Note: the PDK is modified. The flow below ran on ASAP7 with modified .lib files, in which the cells' delays, pin capacitances and power were randomly rescaled. The results are therefore not those of the original ASAP7. The other PDK files (.lef, .gds, wire RC) are unchanged.

[src/rtl/cc_cond_unit.sv]
`default_nettype none
// +----------------------------------------------------------------------+
// | Module      : cc_cond_unit                                           |
// | Description : Execute-stage condition-code register, jump/cmov       |
// |               condition evaluator and execute-to-memory pipeline     |
// |               register for the ALU result and condition.             |
// | Revision    : 1.0 - initial release                                  |
// +----------------------------------------------------------------------+
module cc_cond_unit (
  input  logic        clk,
  input  logic        rst,
  input  logic [63:0] alu_out,
  input  logic        alu_of,
  input  logic        set_cc,
  input  logic        cc_block,
  input  logic [3:0]  ifun,
  input  logic        m_stall,
  input  logic        m_bubble,
  output logic [2:0]  cc,
  output logic        e_cnd,
  output logic [63:0] m_vale,
  output logic        m_cnd
);

  // Condition-code reset value: ZF set, SF and OF clear.
  localparam logic [2:0] c_CC_RESET = 3'b100;

  // Function codes selecting the jump / conditional-move condition.
  localparam logic [3:0] c_FN_ALWAYS = 4'd0;
  localparam logic [3:0] c_FN_LE     = 4'd1;
  localparam logic [3:0] c_FN_L      = 4'd2;
  localparam logic [3:0] c_FN_E      = 4'd3;
  localparam logic [3:0] c_FN_NE     = 4'd4;
  localparam logic [3:0] c_FN_GE     = 4'd5;
  localparam logic [3:0] c_FN_G      = 4'd6;

  logic [2:0]  r_cc;
  logic [63:0] r_m_vale;
  logic        r_m_cnd;

  logic [2:0]  w_cc_new;
  logic        w_cc_we;
  logic        w_zf;
  logic        w_sf;
  logic        w_of;
  logic        w_sf_xor_of;
  logic        w_cnd;

  // Flags derived from the current ALU result; written only by a flag-setting
  // instruction that no later-stage exception has cancelled.
  assign w_cc_new = {(alu_out == 64'd0), alu_out[63], alu_of};
  assign w_cc_we  = set_cc && !cc_block;

  // Condition evaluation always looks at the stored flags, i.e. the flags of
  // the previous flag-setting instruction.
  assign w_zf        = r_cc[2];
  assign w_sf        = r_cc[1];
  assign w_of        = r_cc[0];
  assign w_sf_xor_of = w_sf ^ w_of;

  // Condition-code register.
  always_ff @(posedge clk or posedge rst) begin
    if (rst) begin
      r_cc <= c_CC_RESET;
    end else if (w_cc_we) begin
      r_cc <= w_cc_new;
    end
  end

  // Decode the selected condition from the stored flags; reserved codes are false.
  always_comb begin
    w_cnd = 1'b0;
    case (ifun)
      c_FN_ALWAYS: w_cnd = 1'b1;
      c_FN_LE:     w_cnd = w_sf_xor_of | w_zf;
      c_FN_L:      w_cnd = w_sf_xor_of;
      c_FN_E:      w_cnd = w_zf;
      c_FN_NE:     w_cnd = !w_zf;
      c_FN_GE:     w_cnd = !w_sf_xor_of;
      c_FN_G:      w_cnd = !w_sf_xor_of && !w_zf;
      default:     w_cnd = 1'b0;
    endcase
  end

  // Memory-stage pipeline register: a bubble overrides a stall.
  always_ff @(posedge clk or posedge rst) begin
    if (rst) begin
      r_m_vale <= 64'd0;
      r_m_cnd  <= 1'b0;
    end else if (m_bubble) begin
      r_m_vale <= 64'd0;
      r_m_cnd  <= 1'b0;
    end else if (!m_stall) begin
      r_m_vale <= alu_out;
      r_m_cnd  <= w_cnd;
    end
  end

  assign cc     = r_cc;
  assign e_cnd  = w_cnd;
  assign m_vale = r_m_vale;
  assign m_cnd  = r_m_cnd;

endmodule
`default_nettype wire

[config.mk]
export PLATFORM = asap7
export DESIGN_NAME = cc_cond_unit
export DESIGN_NICKNAME = d
export VERILOG_FILES = /design/src/rtl/cc_cond_unit.sv
export SDC_FILE = /design/constraint.sdc
export NUM_CORES = 1
export LEC_CHECK = 0
export ABC_AREA = 1
export CAP_MARGIN = 20
export CELL_PAD_IN_SITES_DETAIL_PLACEMENT = 0
export CELL_PAD_IN_SITES_GLOBAL_PLACEMENT = 2
export CORE_AREA = 0.8 0.8 11.5 11.7
export CORNER = TC
export DETAILED_ROUTE_END_ITERATION = 8
export DIE_AREA = 0 0 12.3 12.5
export DONT_BUFFER_PORTS = 1
export GPL_ROUTABILITY_DRIVEN = 0
export HOLD_SLACK_MARGIN = 3.0
export PLACE_DENSITY = 0.84
export SLEW_MARGIN = 20
export SYNTH_ARGS = -nofsm -noshare
export SYNTH_HDL_FRONTEND = slang
export SYNTH_SLANG_ARGS = --single-unit
export TC_NLDM_LIB_FILES = /design/modified/asap7sc7p5t_AO_RVT_TT_nldm_211120.lib /design/modified/asap7sc7p5t_INVBUF_RVT_TT_nldm_220122.lib /design/modified/asap7sc7p5t_OA_RVT_TT_nldm_211120.lib /design/modified/asap7sc7p5t_SIMPLE_RVT_TT_nldm_211120.lib /design/modified/asap7sc7p5t_SEQ_RVT_TT_nldm_220123.lib
export TNS_END_PERCENT = 20
[constraint.sdc]
# times in ps, capacitances in fF
create_clock -name clk -period 840 [get_ports clk]
set_input_delay 168 -clock clk [delete_from_list [all_inputs] [get_ports clk]]
set_output_delay 168 -clock clk [all_outputs]
set_load 0.5 [all_outputs]
[asap7_excerpts/config.mk]
# Some lines of asap7/config.mk
# The design's config.mk overrides what is set with ?=.
export DONT_USE_CELLS          = *x1p*_ASAP7* *xp*_ASAP7*
export DONT_USE_CELLS          += SDF* ICG*
export IO_PLACER_H             ?= M4
export IO_PLACER_V             ?= M5
export PLACE_DENSITY ?= 0.60
export MIN_ROUTING_LAYER       ?= M2
export MIN_CLK_ROUTING_LAYER   ?= M4
export MAX_ROUTING_LAYER       ?= M7
[asap7_excerpts/tech.lef]
# Some lines of asap7/lef/asap7_tech_1x_201209.lef
LAYER M2
  TYPE ROUTING ;
  DIRECTION HORIZONTAL ;
  WIDTH 0.018 ;
  PITCH 0.045 0.036 ;
END M2
LAYER M3
  TYPE ROUTING ;
  DIRECTION VERTICAL ;
  PITCH 0.036 ;
  WIDTH 0.018 ;
END M3
LAYER M4
  TYPE ROUTING ;
  DIRECTION HORIZONTAL ;
  PITCH 0.048 ;
  WIDTH 0.024 ;
END M4
LAYER M5
  TYPE ROUTING ;
  DIRECTION VERTICAL ;
  PITCH 0.048 ;
  WIDTH 0.024 ;
END M5
LAYER M6
  TYPE ROUTING ;
  DIRECTION HORIZONTAL ;
  PITCH 0.064 ;
  WIDTH 0.032 ;
END M6
LAYER M7
  TYPE ROUTING ;
  DIRECTION VERTICAL ;
  PITCH 0.064 ;
  WIDTH 0.032 ;
  TYPE ROUTING ;
  DIRECTION VERTICAL ;
END M7
# Some lines of asap7/lef/asap7sc7p5t_28_R_1x_220121a.lef
SITE asap7sc7p5t
  CLASS CORE ;
  SIZE 0.054 BY 0.270 ;
END asap7sc7p5t
[asap7_excerpts/setRC.tcl]
# Some lines of asap7/setRC.tcl
# kohm/um and fF/um, for estimates until the routed wires are extracted.
set_layer_rc -layer M2 -resistance 4.62311E-02 -capacitance 1.84542E-01
set_layer_rc -layer M3 -resistance 3.63251E-02 -capacitance 1.53955E-01
set_layer_rc -layer M4 -resistance 2.03083E-02 -capacitance 1.89434E-01
set_layer_rc -layer M5 -resistance 1.93005E-02 -capacitance 1.71593E-01
set_layer_rc -layer M6 -resistance 1.18619E-02 -capacitance 1.76146E-01
set_layer_rc -layer M7 -resistance 1.25311E-02 -capacitance 1.47030E-01
set_wire_rc -signal -resistance 3.23151E-02 -capacitance 1.73323E-01
set_wire_rc -clock -resistance 5.13971E-02 -capacitance 1.44549E-01
[asap7_excerpts/modified/cells.lib]
/* Modified .lib (not the original ASAP7 values) */
/* An excerpt, not the whole library; the values are the modified ones that the flow read. It holds,
   for a selection of cell families, the type with the most total area after synthesis of the first
   run. It also covers part of the worst setup path after layout of the first run. Delay tables are
   given for some arcs of that path, cut to the rows and columns near its slews and loads. The other
   tables are samples, cut to their first index points. All files have the units and conditions of
   the first. Everything else is left out. */
/* /design/modified/asap7sc7p5t_AO_RVT_TT_nldm_211120.lib (modified) */
library (asap7sc7p5t_AO_RVT_TT_nldm_211120) {
  delay_model : table_lookup;
  capacitive_load_unit (1,ff);
  leakage_power_unit : "1pW";
  time_unit : "1ps";
  voltage_unit : "1V";
  input_threshold_pct_fall : 50;
  input_threshold_pct_rise : 50;
  nom_voltage : 0.7;
  output_threshold_pct_fall : 50;
  output_threshold_pct_rise : 50;
  slew_lower_threshold_pct_fall : 10;
  slew_lower_threshold_pct_rise : 10;
  slew_upper_threshold_pct_fall : 90;
  slew_upper_threshold_pct_rise : 90;
  lu_table_template (delay_template_7x7_x1) {
    variable_1 : input_net_transition;
    variable_2 : total_output_net_capacitance;
  }
  power_lut_template (power_template_7x7_x1) {
    variable_1 : input_transition_time;
    variable_2 : total_output_net_capacitance;
  }
  cell (AO22x2_ASAP7_75t_R) {
    area : 0.1458;
    leakage_power () {
      value : 157.658;
    }
    pin (Y) {
      direction : output;
      function : "(A1 * A2) + (B1 * B2)";
      timing () {
        related_pin : "A1";
        timing_sense : positive_unate;
        timing_type : combinational;
        cell_rise (delay_template_7x7_x1) {
          index_1 ("5, 10, 20");
          index_2 ("1.44, 2.88, 5.76");
          values ( \
            "17.0971, 20.0409, 25.0684", \
            "18.0139, 20.9552, 25.9822", \
            "19.8372, 22.7741, 27.8012" \
          );
        }
      }
      internal_power () {
        related_pin : "B2";
        when : "(!A1 * !A2 * B1)";
        rise_power (power_template_7x7_x1) {
          index_1 ("5, 10");
          index_2 ("1.44, 2.88, 5.76");
          values ( \
            "0.119953, 0.125816, 0.131724", \
            "0.117156, 0.122621, 0.128587" \
          );
        }
      }
    }
    pin (A1) {
      direction : input;
      capacitance : 0.505092;
      rise_capacitance : 0.505092;
      fall_capacitance : 0.504057;
    }
    pin (A2) {
      direction : input;
      capacitance : 0.553091;
      rise_capacitance : 0.546595;
      fall_capacitance : 0.553091;
    }
    pin (B1) {
      direction : input;
      capacitance : 0.540648;
      rise_capacitance : 0.540648;
      fall_capacitance : 0.532367;
    }
    pin (B2) {
      direction : input;
      capacitance : 0.579042;
      rise_capacitance : 0.579012;
      fall_capacitance : 0.579042;
    }
  }
}
/* /design/modified/asap7sc7p5t_INVBUF_RVT_TT_nldm_220122.lib (modified) */
library (asap7sc7p5t_INVBUF_RVT_TT_nldm_211120) {
  lu_table_template (delay_template_7x7_x1) {
    variable_1 : input_net_transition;
    variable_2 : total_output_net_capacitance;
  }
  power_lut_template (power_template_7x7_x1) {
    variable_1 : input_transition_time;
    variable_2 : total_output_net_capacitance;
  }
  cell (BUFx6f_ASAP7_75t_R) {
    area : 0.1458;
    leakage_power () {
      value : 225.1;
    }
    pin (Y) {
      direction : output;
      function : "A";
      timing () {
        related_pin : "A";
        timing_sense : positive_unate;
        timing_type : combinational;
        cell_rise (delay_template_7x7_x1) {
          index_1 ("5, 10, 20");
          index_2 ("2.88, 5.76, 11.52");
          values ( \
            "12.3387, 14.3727, 17.9448", \
            "13.7927, 15.8226, 19.3998", \
            "16.5694, 18.591, 22.1534" \
          );
        }
      }
    }
    pin (A) {
      direction : input;
      capacitance : 1.34721;
      rise_capacitance : 1.34589;
      fall_capacitance : 1.34721;
    }
  }
  cell (INVx1_ASAP7_75t_R) {
    area : 0.04374;
    leakage_power () {
      value : 32.23;
    }
    pin (Y) {
      direction : output;
      function : "!A";
      timing () {
        related_pin : "A";
        timing_sense : negative_unate;
        timing_type : combinational;
        cell_rise (delay_template_7x7_x1) {
          index_1 ("5, 10");
          index_2 ("0.72, 1.44, 2.88");
          values ( \
            "6.76901, 9.64443, 15.264", \
            "8.52537, 11.3836, 16.9666" \
          );
        }
      }
      internal_power () {
        related_pin : "A";
        rise_power (power_template_7x7_x1) {
          index_1 ("5, 10");
          index_2 ("0.72, 1.44, 2.88");
          values ( \
            "0.125223, 0.1285, 0.130713", \
            "0.119724, 0.122815, 0.123762" \
          );
        }
      }
    }
    pin (A) {
      direction : input;
      capacitance : 0.657124;
      rise_capacitance : 0.657124;
      fall_capacitance : 0.656826;
    }
  }
}
/* /design/modified/asap7sc7p5t_OA_RVT_TT_nldm_211120.lib (modified) */
library (asap7sc7p5t_OA_RVT_TT_nldm_211120) {
  lu_table_template (delay_template_7x7_x1) {
    variable_1 : input_net_transition;
    variable_2 : total_output_net_capacitance;
  }
  cell (OAI21x1_ASAP7_75t_R) {
    area : 0.11664;
    leakage_power () {
      value : 105.064;
    }
    pin (Y) {
      direction : output;
      function : "(!A1 * !A2) + (!B)";
      timing () {
        related_pin : "A2";
        timing_sense : negative_unate;
        timing_type : combinational;
        cell_rise (delay_template_7x7_x1) {
          index_1 ("10, 20, 40");
          index_2 ("1.44, 2.88, 5.76");
          values ( \
            "13.6628, 18.9722, 29.4854", \
            "16.1762, 21.4847, 32.0072", \
            "20.1272, 26.2338, 37.0311" \
          );
        }
      }
    }
    pin (A1) {
      direction : input;
      capacitance : 0.978912;
      rise_capacitance : 0.978912;
      fall_capacitance : 0.965404;
    }
    pin (A2) {
      direction : input;
      capacitance : 0.838197;
      rise_capacitance : 0.838197;
      fall_capacitance : 0.838131;
    }
    pin (B) {
      direction : input;
      capacitance : 1.10061;
      rise_capacitance : 1.09872;
      fall_capacitance : 1.10061;
    }
  }
}
/* /design/modified/asap7sc7p5t_SIMPLE_RVT_TT_nldm_211120.lib (modified) */
library (asap7sc7p5t_SIMPLE_RVT_TT_nldm_211120) {
  lu_table_template (delay_template_7x7_x1) {
    variable_1 : input_net_transition;
    variable_2 : total_output_net_capacitance;
  }
  cell (AND2x2_ASAP7_75t_R) {
    area : 0.08748;
    leakage_power () {
      value : 130.314;
    }
    pin (Y) {
      direction : output;
      function : "(A * B)";
      timing () {
        related_pin : "B";
        timing_sense : positive_unate;
        timing_type : combinational;
        cell_rise (delay_template_7x7_x1) {
          index_1 ("10, 20, 40");
          index_2 ("1.44, 2.88");
          values ( \
            "18.517, 21.6897", \
            "21.1993, 24.3486", \
            "25.6833, 28.9097" \
          );
        }
      }
    }
    pin (A) {
      direction : input;
      capacitance : 0.570325;
      rise_capacitance : 0.570325;
      fall_capacitance : 0.554722;
    }
    pin (B) {
      direction : input;
      capacitance : 0.62106;
      rise_capacitance : 0.620709;
      fall_capacitance : 0.62106;
    }
  }
  cell (NAND2x1_ASAP7_75t_R) {
    area : 0.08748;
    leakage_power () {
      value : 49.2672;
    }
    pin (Y) {
      direction : output;
      function : "(!A) + (!B)";
      timing () {
        related_pin : "A";
        timing_sense : negative_unate;
        timing_type : combinational;
        cell_rise (delay_template_7x7_x1) {
          index_1 ("5, 10, 20");
          index_2 ("0.72, 1.44");
          values ( \
            "8.09414, 10.4062", \
            "9.43215, 11.8201", \
            "12.2855, 14.6285" \
          );
        }
      }
    }
    pin (A) {
      direction : input;
      capacitance : 0.940674;
      rise_capacitance : 0.940674;
      fall_capacitance : 0.906272;
    }
    pin (B) {
      direction : input;
      capacitance : 0.940814;
      rise_capacitance : 0.939401;
      fall_capacitance : 0.940814;
    }
  }
  cell (NOR2x1_ASAP7_75t_R) {
    area : 0.08748;
    leakage_power () {
      value : 91.9103;
    }
    pin (Y) {
      direction : output;
      function : "(!A * !B)";
      timing () {
        related_pin : "A";
        timing_sense : negative_unate;
        timing_type : combinational;
        cell_rise (delay_template_7x7_x1) {
          index_1 ("5, 10");
          index_2 ("0.72, 1.44, 2.88");
          values ( \
            "9.21118, 11.9957, 17.4812", \
            "10.7035, 13.51, 19.024" \
          );
        }
        cell_fall (delay_template_7x7_x1) {
          index_1 ("20, 40");
          index_2 ("0.72, 1.44");
          values ( \
            "13.2512, 15.934", \
            "17.5659, 21.3302" \
          );
        }
      }
    }
    pin (A) {
      direction : input;
      capacitance : 1.00136;
      rise_capacitance : 0.963743;
      fall_capacitance : 1.00136;
    }
    pin (B) {
      direction : input;
      capacitance : 1.01718;
      rise_capacitance : 1.01718;
      fall_capacitance : 1.01471;
    }
  }
  cell (TIEHIx1_ASAP7_75t_R) {
    area : 0.04374;
    leakage_power () {
      value : 0.622551;
    }
    pin (H) {
      direction : output;
      function : "1";
    }
  }
  cell (XNOR2x2_ASAP7_75t_R) {
    area : 0.16038;
    leakage_power () {
      value : 201.056;
    }
    pin (Y) {
      direction : output;
      function : "(A * B) + (!A * !B)";
      timing () {
        related_pin : "A";
        timing_sense : positive_unate;
        timing_type : combinational;
        when : "B";
        cell_rise (delay_template_7x7_x1) {
          index_1 ("5, 10, 20");
          index_2 ("1.44, 2.88, 5.76");
          values ( \
            "20.3331, 23.7646, 29.6576", \
            "21.4052, 24.8363, 30.7304", \
            "23.4927, 26.9123, 32.7846" \
          );
        }
      }
    }
    pin (A) {
      direction : input;
      capacitance : 0.855936;
      rise_capacitance : 0.852186;
      fall_capacitance : 0.855936;
    }
    pin (B) {
      direction : input;
      capacitance : 0.827506;
      rise_capacitance : 0.827506;
      fall_capacitance : 0.735478;
    }
  }
}
/* /design/modified/asap7sc7p5t_SEQ_RVT_TT_nldm_220123.lib (modified) */
library (asap7sc7p5t_SEQ_RVT_TT_nldm_220123) {
  lu_table_template (delay_template_7x7) {
    variable_1 : input_net_transition;
    variable_2 : total_output_net_capacitance;
  }
  power_lut_template (passive_power_template_7x1) {
    variable_1 : input_transition_time;
  }
  cell (DFFASRHQNx1_ASAP7_75t_R) {
    area : 0.37908;
    leakage_power () {
      value : 282.784;
    }
    pin (QN) {
      direction : output;
      function : "IQN";
      timing () {
        related_pin : "CLK";
        timing_sense : non_unate;
        timing_type : rising_edge;
        cell_rise (delay_template_7x7) {
          index_1 ("5, 10, 20");
          index_2 ("0.72, 1.44, 2.88");
          values ( \
            "48.7217, 53.649, 61.7515", \
            "50.3602, 55.2858, 63.3939", \
            "53.5478, 58.4899, 66.5892" \
          );
        }
      }
    }
    pin (CLK) {
      direction : input;
      capacitance : 0.472157;
      rise_capacitance : 0.472157;
      fall_capacitance : 0.470318;
      internal_power () {
        when : "(!D * !RESETN * !SETN * !QN)";
        rise_power (passive_power_template_7x1) {
          index_1 ("5, 10");
          values ( \
            "0.170889, 0.169029" \
          );
        }
      }
    }
    pin (D) {
      direction : input;
      capacitance : 0.572913;
      rise_capacitance : 0.572913;
      fall_capacitance : 0.56993;
    }
    pin (RESETN) {
      direction : input;
      capacitance : 0.754586;
      rise_capacitance : 0.754586;
      fall_capacitance : 0.75207;
    }
    pin (SETN) {
      direction : input;
      capacitance : 1.10104;
      rise_capacitance : 1.09878;
      fall_capacitance : 1.10104;
    }
    ff (IQN,IQNN) {
      clear : "!SETN";
      clocked_on : "CLK";
      next_state : "!D";
      preset : "!RESETN";
    }
  }
}
Results with the modified .lib:
The excerpt's cells in the synthesized netlist of the first run:

Cells by type
* DFFASRHQNx1: count 68, area 25.777 sq um
* AO22x2: count 59, area 8.602 sq um
* INVx1: count 75, area 3.280 sq um
* NOR2x1: count 36, area 3.149 sq um
* BUFx6f: count 12, area 1.750 sq um
* AND2x2: count 13, area 1.137 sq um
* NAND2x1: count 10, area 0.875 sq um
* OAI21x1: count 2, area 0.233 sq um
* XNOR2x2: count 1, area 0.160 sq um
* TIEHIx1: count 1, area 0.044 sq um
* types not in the excerpt (13): count 26, area 3.120 sq um
* all cells: count 303, area 48.129 sq um

Cell delays on the worst setup path of the routed design of the first run:

Loads are pin plus wire capacitance. Wire resistance can move a delay away from a plain table lookup.

* kind: input to output
* arrival at the input port: 168.0 ps

Arc by arc
* NOR2x1: pins A -> Y, edge in and out fall -> rise, input wire delay 0.1 ps, slew at the input 0.4 ps, output load 2.12 fF, cell delay 13.1 ps
* NOR2x1: pins A -> Y, edge in and out rise -> fall, input wire delay 0.2 ps, slew at the input 22.2 ps, output load 0.92 fF, cell delay 14.5 ps
* OAI21x1: pins A2 -> Y, edge in and out fall -> rise, input wire delay 0.1 ps, slew at the input 14.0 ps, output load 1.93 fF, cell delay 16.4 ps
* AND2x2: pins B -> Y, edge in and out rise -> rise, input wire delay 0.1 ps, slew at the input 23.0 ps, output load 1.08 fF, cell delay 21.1 ps

* arrival time: 233.7 ps
* required time: 672.0 ps
* setup slack: 438.3 ps

Results with the modified .lib:
==> impl_metrics.yaml, run 1 <==
timing:
  slew_headroom: 0.3250
  hold_viol: 0
  finalClockSkew_ps: 2.416
  max_freq_mhz: 2490
  timing.final.crit_share: 0.4782
  tns_ps: 0
  fin_crit_ps: 401.7
  finalSetupViolCount: 0
  drv_slew: 0
  worst_pin_slew_ps: 216.0
  rsz0062_at_grt: "false"
clock_tree:
  cts_resized: 0
  path_clk_slew_ps: 18
  cts_sinks: 68
  cts_buffers: 9
  cts_tree: "built"
  holdBufCountCts: 0
  clk_path_buf_depth: 2
  clk_latency_ps: 51
  htreeDepth: 3
  clock-root-buffer: "BUFx4"
  post-cts-setup-buffer-count: 0
synthesis:
  synth_seq_area_share: 0.5356
  postSynthAreaPerCell_sq_um: 0.1588
  synth_top_area_share: 0.5356
  synth_area_sq_um: 48.13
  yosysTopAreaCell: "DFFASRHQNx1"
  synth_area_leaders: "DFFASRHQNx1, AO22x2, INVx1, NOR2x1, BUFx6f"
  synth-compound-area-share: 0.2157
  yosysMostFrequentCell: "INVx1"
  synth-xor-area-share: 0.003332
  synth_comb_area_leader: "compound AO/OA/AOI/OAI gates"
  synth-simple-area-share: 0.1321
  synth-adder-area-share: 0
  ys_async_sr_fraction: 1.000
  synth_common_cells: "INVx1, DFFASRHQNx1, AO22x2, NOR2x1, AND2x2"
  ys_ff_latch: 68
  synth_warnings: 1
  synth_cell_types: 23
  syn_inst: 303
  synthFlopType: "DFFASRHQNx1"
layout:
  drive_gt1_frac: 0.2634
  num_antenna_cells: 0
  multi_input_area_sq_um: 16.90
  seq_area_sq_um: 25.78
  fill_cells: 608
  area_growth_pct: 10.75
  final_nets: 444
  fin_area_sq_um: 53.30
worst_setup_path:
  cp_top_family: "simple AND/OR/NAND/NOR gates"
  cp_slowest_cell: "AND2x2"
  slowest_delay_ps: 21
  cp.arrival_ps: 234
  critPathMaxFanout: 3
  end_kind: "output port"
  crit_type: "in2out"
  critPathBufInv: 0
  worst-endpoint-required_ps: 672
  critPathMostFrequentCell: "NOR2x1"
  start_kind: "input pin"
  path_cells: "NOR2x1 > NOR2x1 > OAI21x1 > AND2x2"
floorplanning:
  die_y_um: 12.50
  die-area_sq_um: 153.8
  core_sq_um: 114.9
  num_io_pins: 144
  initial_utilization: 0.4189
  rows: 40
  die_x_um: 12.30
routing:
  wl_per_cell_um: 2.084
  ant_nets: 0
  drt-total-wl_um: 942
  drt_iter0_drc: 19
  drc: 0
  vias: 2907
  viasPerCell: 6.431
  m4WireLength_um: 119
  route.layer.m2.wl_um: 323
  route.m3.wl_um: 393
  drt_pre_antenna_iters: 3
global_route:
  grt_overflow: 0
  grt_pass1_vias: 2801
  grt_use_total: 0.07633
  grt_pass1_wl_um: 1433
  grt_max_degree: 69
run:
  drv_cap: 0
placement:
  place_area_sq_um: 51.69
  dp_hpwl_um: 714.2
  portBuffers: 0
status:
  outcome: "completed"
worst_hold_path:
  min_path_type: "reg2reg"
power_and_ir_drop:
  ir_drop_uv: 1041
  p_per_area_nw_per_um2: 2279
  power_leakage_nw: 24.82
[worst reg2reg max path, stage by stage (launching register included)]
cell	delay (ps)
DFFASRHQNx1	61
XNOR2x2	33
NOR2x1	11
OAI21x1	17
AO31x2	18
[registers in the layout, indices dropped and copies added (netlist names)]
| name | cells |
|---|---|
| m_vale | 64 |
| cc | 3 |
| m_cnd | 1 |
[layout make-up]
type,instances,share of cell area
well taps,80,0.04376
inverters,79,0.06619
flip-flops and latches,68,0.4836
clock inverters,1,0.001368
multi-input cells,141,0.3170
clock buffers,13,0.02899
repair buffers,2,0.003282
tie cells,68,0.05580
[path summary, 6_finish.rpt]
kind	endpoint	startpoint	cells past startpoint	slack [ps]
min in group asynchronous	m_cnd	rst	2	142
hold reg to reg	m_vale[11]	m_vale[11]	2	62
hold / removal	m_vale[11]	m_vale[11]	2	62
setup reg to reg	m_cnd	cc[0]	4	683
max in group asynchronous	cc[2]	rst	2	619
setup / recovery	e_cnd	ifun[1]	4	438
[metrics by stage]
step                      setup WS, ps  instances    util  total power, mW  hold WS, ps
after floorplan                  414.8        370       -          0.06708        60.20
after global placement           440.2        438  0.4499          0.06829        62.66
after detailed placement         437.7        438  0.4499          0.06852        62.34
after CTS                        437.7        452  0.4640           0.1232        62.28
after global routing             434.6        452  0.4640           0.1279        63.09
final                            438.3        452  0.4640           0.1215        61.98
[layer usage]
| layer | GRT usage | share of wire | up-vias |
|---|---|---|---|
| M3 | 0.1373 | 0.42 | 220 |
| M4 | 0.04297 | 0.13 | 97 |
| M5 | 0.04686 | 0.11 | 0 |
| M1 | - | - | 1026 |
| M7 | 0 | 0 | - |
| M6 | 0 | 0 | 0 |
| M2 | 0.1545 | 0.34 | 1564 |
[logic make-up (layout without fill, tap and decap cells)]
kind of cell	after synthesis	after routing
compound gates	73	73
xor+xnor	1	1
buf+inv	93	95
flops	68	68
other cells	1	68
simple gates	67	67
[power by group]
part | internal (mW) | total, mW | switching [mW] | leakage, nW
logic | 0.00683 | 0.0210 | 0.0142 | 13.4
registers | 0.0444 | 0.0462 | 0.00182 | 10.3
clock network | 0.0222 | 0.0542 | 0.0320 | 1.11
total | 0.0734 | 0.121 | 0.0481 | 24.8
[cells in the final DEF, fill, tap and decap left out, types with 2 or more instances in the layout]
cell and count:
INVx1 74, DFFASRHQNx1 68, TIEHIx1 68, AO22x2 59, NOR2x1 36, AND2x2 13
NAND2x1 10, BUFx4 9, INVx2 5, AO22x1 5, NAND3x1 4, AO21x1 3
OAI21x1 2, BUFx8 2, BUFx3 2
No activity file was read; power rests on OpenSTA's default activity.
==> inputs of run 2 (changes only) <==
--- a/config.mk
+++ b/config.mk
@@ -9,14 +9,14 @@
 export CAP_MARGIN = 20
 export CELL_PAD_IN_SITES_DETAIL_PLACEMENT = 0
 export CELL_PAD_IN_SITES_GLOBAL_PLACEMENT = 2
-export CORE_AREA = 0.8 0.8 11.5 11.7
+export CORE_AREA = 0.8 0.8 12.5 12.7
 export CORNER = TC
 export DETAILED_ROUTE_END_ITERATION = 8
-export DIE_AREA = 0 0 12.3 12.5
+export DIE_AREA = 0 0 13.3 13.5
 export DONT_BUFFER_PORTS = 1
 export GPL_ROUTABILITY_DRIVEN = 0
 export HOLD_SLACK_MARGIN = 3.0
-export PLACE_DENSITY = 0.84
+export PLACE_DENSITY = 0.75
 export SLEW_MARGIN = 20
 export SYNTH_ARGS = -nofsm -noshare
 export SYNTH_HDL_FRONTEND = slang
==> constraint.sdc (replaced) <==
# times in ps, capacitances in fF
create_clock -name clk -period 360 [get_ports clk]
set_input_delay 72 -clock clk [delete_from_list [all_inputs] [get_ports clk]]
set_output_delay 72 -clock clk [all_outputs]
set_load 0.5 [all_outputs]
Results with the modified .lib:
==> run 2 against run 1 <==
Total power rose to 2.6 times the previous value. Worst setup slack worse by 350 ps. Cell count up 2.7%. Register-to-register slack worse by 480 ps. Core utilization down 7.1 points. Clock-buffer cell count unchanged. Clock skew up 1.2 ps. Routed wire length up 4.0%. First-iteration DRC count up 120%. Clock power rose to 3.0 times the previous value. Sequential power up 130%. Critical path type is now reg2out.
==> impl_metrics.yaml, run 2 (synthesized netlist as in run 1, its figures left out) <==
status:
  outcome: "completed"
layout:
  final_common_cell: "INVx1"
  area_growth_pct: 13.06
  fin_area_sq_um: 54.41
  final_nets: 446
  fill_cells: 687
  largest_reg_flops: 64
  drive_gt1_frac: 0.2713
  final_cell_count_no_fill: 464
  multi_input_area_sq_um: 16.90
  num_antenna_cells: 0
  seq_area_sq_um: 25.78
  layout_common_cells: "INVx1, DFFASRHQNx1, TIEHIx1"
worst_setup_path:
  critPathMaxFanout: 2
  end_kind: "output port"
  worst-endpoint-required_ps: 288
  r2r_cells: 4
  rrSetupSlack_ps: 201
  start_kind: "flip-flop"
  crit_type: "reg2out"
  crit_path_start: "cc[0]"
  cp.arrival_ps: 196
  r2r-start: "cc[0]"
  reg2reg_to: "m_cnd"
floorplanning:
  core_sq_um: 138.6
  die_x_um: 13.30
  initial_utilization: 0.3473
  die-area_sq_um: 179.6
  die_y_um: 13.50
  rows: 44
  num_io_pins: 144
clock_tree:
  htreeDepth: 3
  cts_resized: 0
  cts_buffers: 9
  holdBufCountCts: 0
  path_clk_slew_ps: 20
  clk_latency_ps: 53
  cts_sinks: 68
  post-cts-setup-buffer-count: 0
  clk_path_buf_depth: 2
  clock-root-buffer: "BUFx4"
  cts_tree: "built"
worst_hold_path:
  min_path_type: "in2reg"
  hold_end: "m_vale[20]"
  hold_start: "alu_out[20]"
  holdPathStages: 1
run:
  drv_cap: 0
routing:
  vias: 2966
  drt_pre_antenna_iters: 3
  ant_nets: 0
  drt_iter0_drc: 42
  viasPerCell: 6.392
  drt-total-wl_um: 980
  drc: 0
  wl_per_cell_um: 2.112
power_and_ir_drop:
  power_leakage_nw: 25.62
  ir_drop_uv: 1636
  p_per_area_nw_per_um2: 5832
timing:
  finalSetupViolCount: 0
  rsz0062_at_grt: "false"
  worst_pin_slew_ps: 185.2
  fin_crit_ps: 268.2
  timing.final.crit_share: 0.7449
  drv_slew: 0
  slew_headroom: 0.4212
  finalClockSkew_ps: 3.594
  max_freq_mhz: 3729
  hold_viol: 0
  tns_ps: 0
placement:
  dp_hpwl_um: 748
  portBuffers: 0
  place_area_sq_um: 52.21
  placed_cells: 448
global_route:
  grt_pass1_wl_um: 1482
  grt_pass1_vias: 2850
  grt_max_degree: 41
  grt_use_total: 0.06760
  grt_overflow: 0
[run 2: worst max-delay path by stage]
stage,endpoint,depth (start not counted)
after global placement,m_vale[40],4
after detailed placement,m_vale[41],4
final,e_cnd,4
after global routing,e_cnd,4
after CTS,e_cnd,4
after floorplan,cc[2],1
[run 2: area by class of cell]
cell class              count  share of cell area
flip-flops and latches     68              0.4737
multi-input cells         141              0.3106
inverters                  79             0.06484
tie cells                  68             0.05466
well taps                  88             0.04716
clock buffers              13             0.03617
repair buffers              4            0.008574
clock inverters             3            0.004287
[run 2: stage by stage]
stage / total power, mW / hold WS [ps] / utilization / setup slack [ps]
finish: 0.3173 / 16.82 / 0.3927 / 91.83
global route: 0.3327 / 11.88 / 0.3927 / 81.84
CTS: 0.3220 / 14.46 / 0.3927 / 88.70
detailed placement: 0.1604 / 62.61 / 0.3768 / 150.0
global placement: 0.1601 / 62.63 / 0.3768 / 151.3
floorplan: 0.1565 / 60.20 / - / 30.78
[run 2: metal layers]
layer / vias to the layer above / wire [um] / global-route usage
M2: 1606 / 371 / 0.1491
M5: 0 / 94 / 0.03991
M3: 239 / 376 / 0.1083
M6: 0 / 0 / 0
M4: 89 / 137 / 0.04237
M1: 1032 / - / -
M7: - / 0 / 0
[run 2: critical path, cell delays in order (launching register included)]
cell and delay, ps:
DFFASRHQNx1 62, XNOR2x2 33, NOR2x1 11, OAI21x1 16, AND2x2 20
[run 2: power breakdown]
group	internal, mW	leakage, nW	total (mW)	switching (mW)
registers	0.103	10.3	0.108	0.00420
logic	0.0162	13.7	0.0499	0.0336
clock network	0.0733	1.65	0.160	0.0866
total	0.193	25.6	0.317	0.124
==> inputs of run 3 (changes only) <==
--- a/config.mk
+++ b/config.mk
@@ -5,14 +5,14 @@
 export SDC_FILE = /design/constraint.sdc
 export NUM_CORES = 1
 export LEC_CHECK = 0
-export ABC_AREA = 1
+export ABC_AREA = 0
 export CAP_MARGIN = 20
 export CELL_PAD_IN_SITES_DETAIL_PLACEMENT = 0
 export CELL_PAD_IN_SITES_GLOBAL_PLACEMENT = 2
-export CORE_AREA = 0.8 0.8 12.5 12.7
+export CORE_AREA = 0.8 0.8 13.3 13.5
 export CORNER = TC
 export DETAILED_ROUTE_END_ITERATION = 8
-export DIE_AREA = 0 0 13.3 13.5
+export DIE_AREA = 0 0 14.1 14.3
 export DONT_BUFFER_PORTS = 1
 export GPL_ROUTABILITY_DRIVEN = 0
 export HOLD_SLACK_MARGIN = 3.0
==> constraint.sdc (replaced) <==
# times in ps, capacitances in fF
create_clock -name clk -period 245 [get_ports clk]
set_input_delay 49 -clock clk [delete_from_list [all_inputs] [get_ports clk]]
set_output_delay 49 -clock clk [all_outputs]
set_load 0.5 [all_outputs]
Results with the modified .lib:
==> run 3 against run 2 <==
The run now ends with setup timing unresolved. Worst hold slack worse by 10 ps. Critical path depth increased by 1. Cell area grew 25%. Routed wire length up 38%. Sequential cell count did not move. Area after synthesis increased by 10%. Largest power group unchanged. Highest routed layer unchanged.
==> impl_metrics.yaml, run 3 <==
layout:
  num_antenna_cells: 0
  area_growth_pct: 27.53
  fill_cells: 854
  final_nets: 637
  layout_common_cells: "NAND2x1, BUFx2, INVx1"
  utilization: 0.4284
  final_common_cell: "NAND2x1"
  drive_gt1_frac: 0.2399
  largest_reg_flops: 64
placement:
  portBuffers: 0
  dp_hpwl_um: 921
worst_setup_path:
  crit_type: "reg2out"
  reg2reg_to: "m_cnd"
  end_kind: "output port"
  crit_path_end: "e_cnd"
  cp.arrival_ps: 216
  start_kind: "flip-flop"
  r2r-start: "cc[1]"
  r2r_cells: 7
  crit_path_start: "cc[1]"
  critPathMaxFanout: 3
  worst-endpoint-required_ps: 196
  rrSetupSlack_ps: 37
status:
  outcome: "finished, violations left"
  violations: "setup timing"
synthesis:
  ys_ff_latch: 68
  ys_async_sr_fraction: 1.000
  yosysTopAreaCell: "DFFASRHQNx1"
  synthFlopType: "DFFASRHQNx1"
  synth_warnings: 1
  synth_cell_types: 17
  synth_area_sq_um: 53.17
  synth_common_cells: "NAND2x1, INVx1, DFFASRHQNx1, AOI21x1, BUFx2"
  synth_seq_area_share: 0.4848
  postSynthAreaPerCell_sq_um: 0.1353
  yosysMostFrequentCell: "NAND2x1"
  synth_top_area_share: 0.4848
  synth_area_leaders: "DFFASRHQNx1, NAND2x1, AOI21x1, INVx1, BUFx2"
  syn_inst: 393
power_and_ir_drop:
  ir_drop_uv: 1933
  p_per_area_nw_per_um2: 7224
  power_leakage_nw: 29.52
timing:
  worst_pin_slew_ps: 150.1
  drv_slew: 0
  hold_viol: 0
  slew_headroom: 0.5308
  fin_crit_ps: 265.2
  rsz0062_at_grt: "true"
  worst_slack_ps: -20.22
  max_freq_mhz: 3770
  finalClockSkew_ps: 2.342
  hold_ws_ps: 6.743
  finalSetupViolCount: 1
  timing.final.crit_share: 1.083
routing:
  route.layer.m2.wl_um: 481
  viasPerCell: 6.033
  drt-total-wl_um: 1356
  drt_iter0_drc: 61
  m4WireLength_um: 183
  drc: 0
  highest-signal-layer: "M5"
  wl_per_cell_um: 2.051
  vias: 3988
  route.m3.wl_um: 610
  drt_pre_antenna_iters: 3
  ant_nets: 0
global_route:
  grt_pass1_wl_um: 2048
  grt_overflow: 0
  grt_max_degree: 67
  grt_pass1_vias: 3935
  grt_use_total: 0.08405
floorplanning:
  die_x_um: 14.10
  die_y_um: 14.30
  die-area_sq_um: 201.6
  core_sq_um: 158.3
  initial_utilization: 0.3359
  rows: 47
  num_io_pins: 144
clock_tree:
  cts_buffers: 9
  htreeDepth: 3
  clock-root-buffer: "BUFx4"
  cts_tree: "built"
  path_clk_slew_ps: 19
  cts_sinks: 68
  clk_path_buf_depth: 2
  clk_latency_ps: 53
worst_hold_path:
  min_path_type: "in2async"
run:
  drv_cap: 0
==> run 3: changes by cell type after synthesis, sizes merged, moves of 9 or more <==
| cell | delta |
|---|---|
| AND2 | -13 |
| AOI21 | +63 |
| NAND2 | +119 |
| OR5 | +9 |
| OR4 | +9 |
| NOR2 | -35 |
| AO22 | -64 |
==> run 3: what timing repair did <==
action	in CTS	in global routing
pin swaps	2	1
endpoints found under the hold margin	96	6
hold buffers	103	3
setup buffers	1	0
endpoints found under the setup margin	1	1
gates cloned	0	0
==> run 3: worst min path at each step <==
stage / slack [ps] / cells past startpoint / endpoint / startpoint
2_1_floorplan: 52 / 2 / m_vale[62] / alu_out[62]
3_3_place_gp: 50 / 1 / m_vale[62] / m_bubble
3_5_place_dp: 49 / 1 / m_vale[62] / m_bubble
4_1_cts: 3 / 2 / m_vale[61] / m_stall
5_1_grt: 4 / 2 / m_vale[62] / m_stall
6_report: 7 / 3 / m_vale[20] / rst
==> run 3: kinds of logic after synthesis <==
family | after synthesis | share of synthesized area
XOR/XNOR | 1 | 0.003016
other | 1 | 0.0008226
AO/OA/AOI/OAI | 74 | 0.1607
flip-flops | 68 | 0.4848
AND/OR/NAND/NOR | 154 | 0.2610
buffers and inverters | 95 | 0.08966
==> run 3: area by class of cell <==
cell class / instances / area, sq um / share of cell area
sequential: 68 / 25.78 / 0.3801
multi-input combinational: 229 / 22.58 / 0.3330
timing repair buffer: 112 / 8.471 / 0.1249
inverter: 74 / 3.266 / 0.04816
tie: 68 / 2.974 / 0.04386
tap: 94 / 2.741 / 0.04042
clock buffer: 14 / 1.852 / 0.02731
clock inverter: 2 / 0.1458 / 0.002150
==> run 3: critical path, cell delays in order, from the launching register on <==
cell and delay [ps]:
DFFASRHQNx1 59, XNOR2x2 40, AND3x1 17, OAI22x1 12
OA21x2 24, NOR2x1 9
==> run 3: power breakdown <==
| group | internal (mW) | total (mW) | switching [mW] |
|---|---|---|---|
| Sequential | 0.150 | 0.156 | 0.00583 |
| Clock | 0.0947 | 0.216 | 0.121 |
| Combinational | 0.0398 | 0.118 | 0.0780 |
| Total | 0.285 | 0.490 | 0.205 |
==> run 3: per-stage QoR <==
stage	worst slack, ps	cell area [sq um]	TNS (ps)	total power [mW]	instances
2_1_floorplan	13.92	56.12	0	0.2476	460
3_5_place_dp	-0.8365	57.90	-0.8365	0.2430	538
3_3_place_gp	3.047	57.90	0	0.2422	538
5_1_grt	-30.15	67.81	-30.15	0.5167	661
4_1_cts	-23.29	67.59	-23.29	0.4964	658
6_report	-20.22	67.81	-20.22	0.4899	661
==> run 3: layer usage <==
metal  track usage  vias up
M7               0        -
M6               0        0
M5         0.03344        0
M4         0.04893       82
M3          0.1556      294
M2          0.1777     2131
M1               -     1481
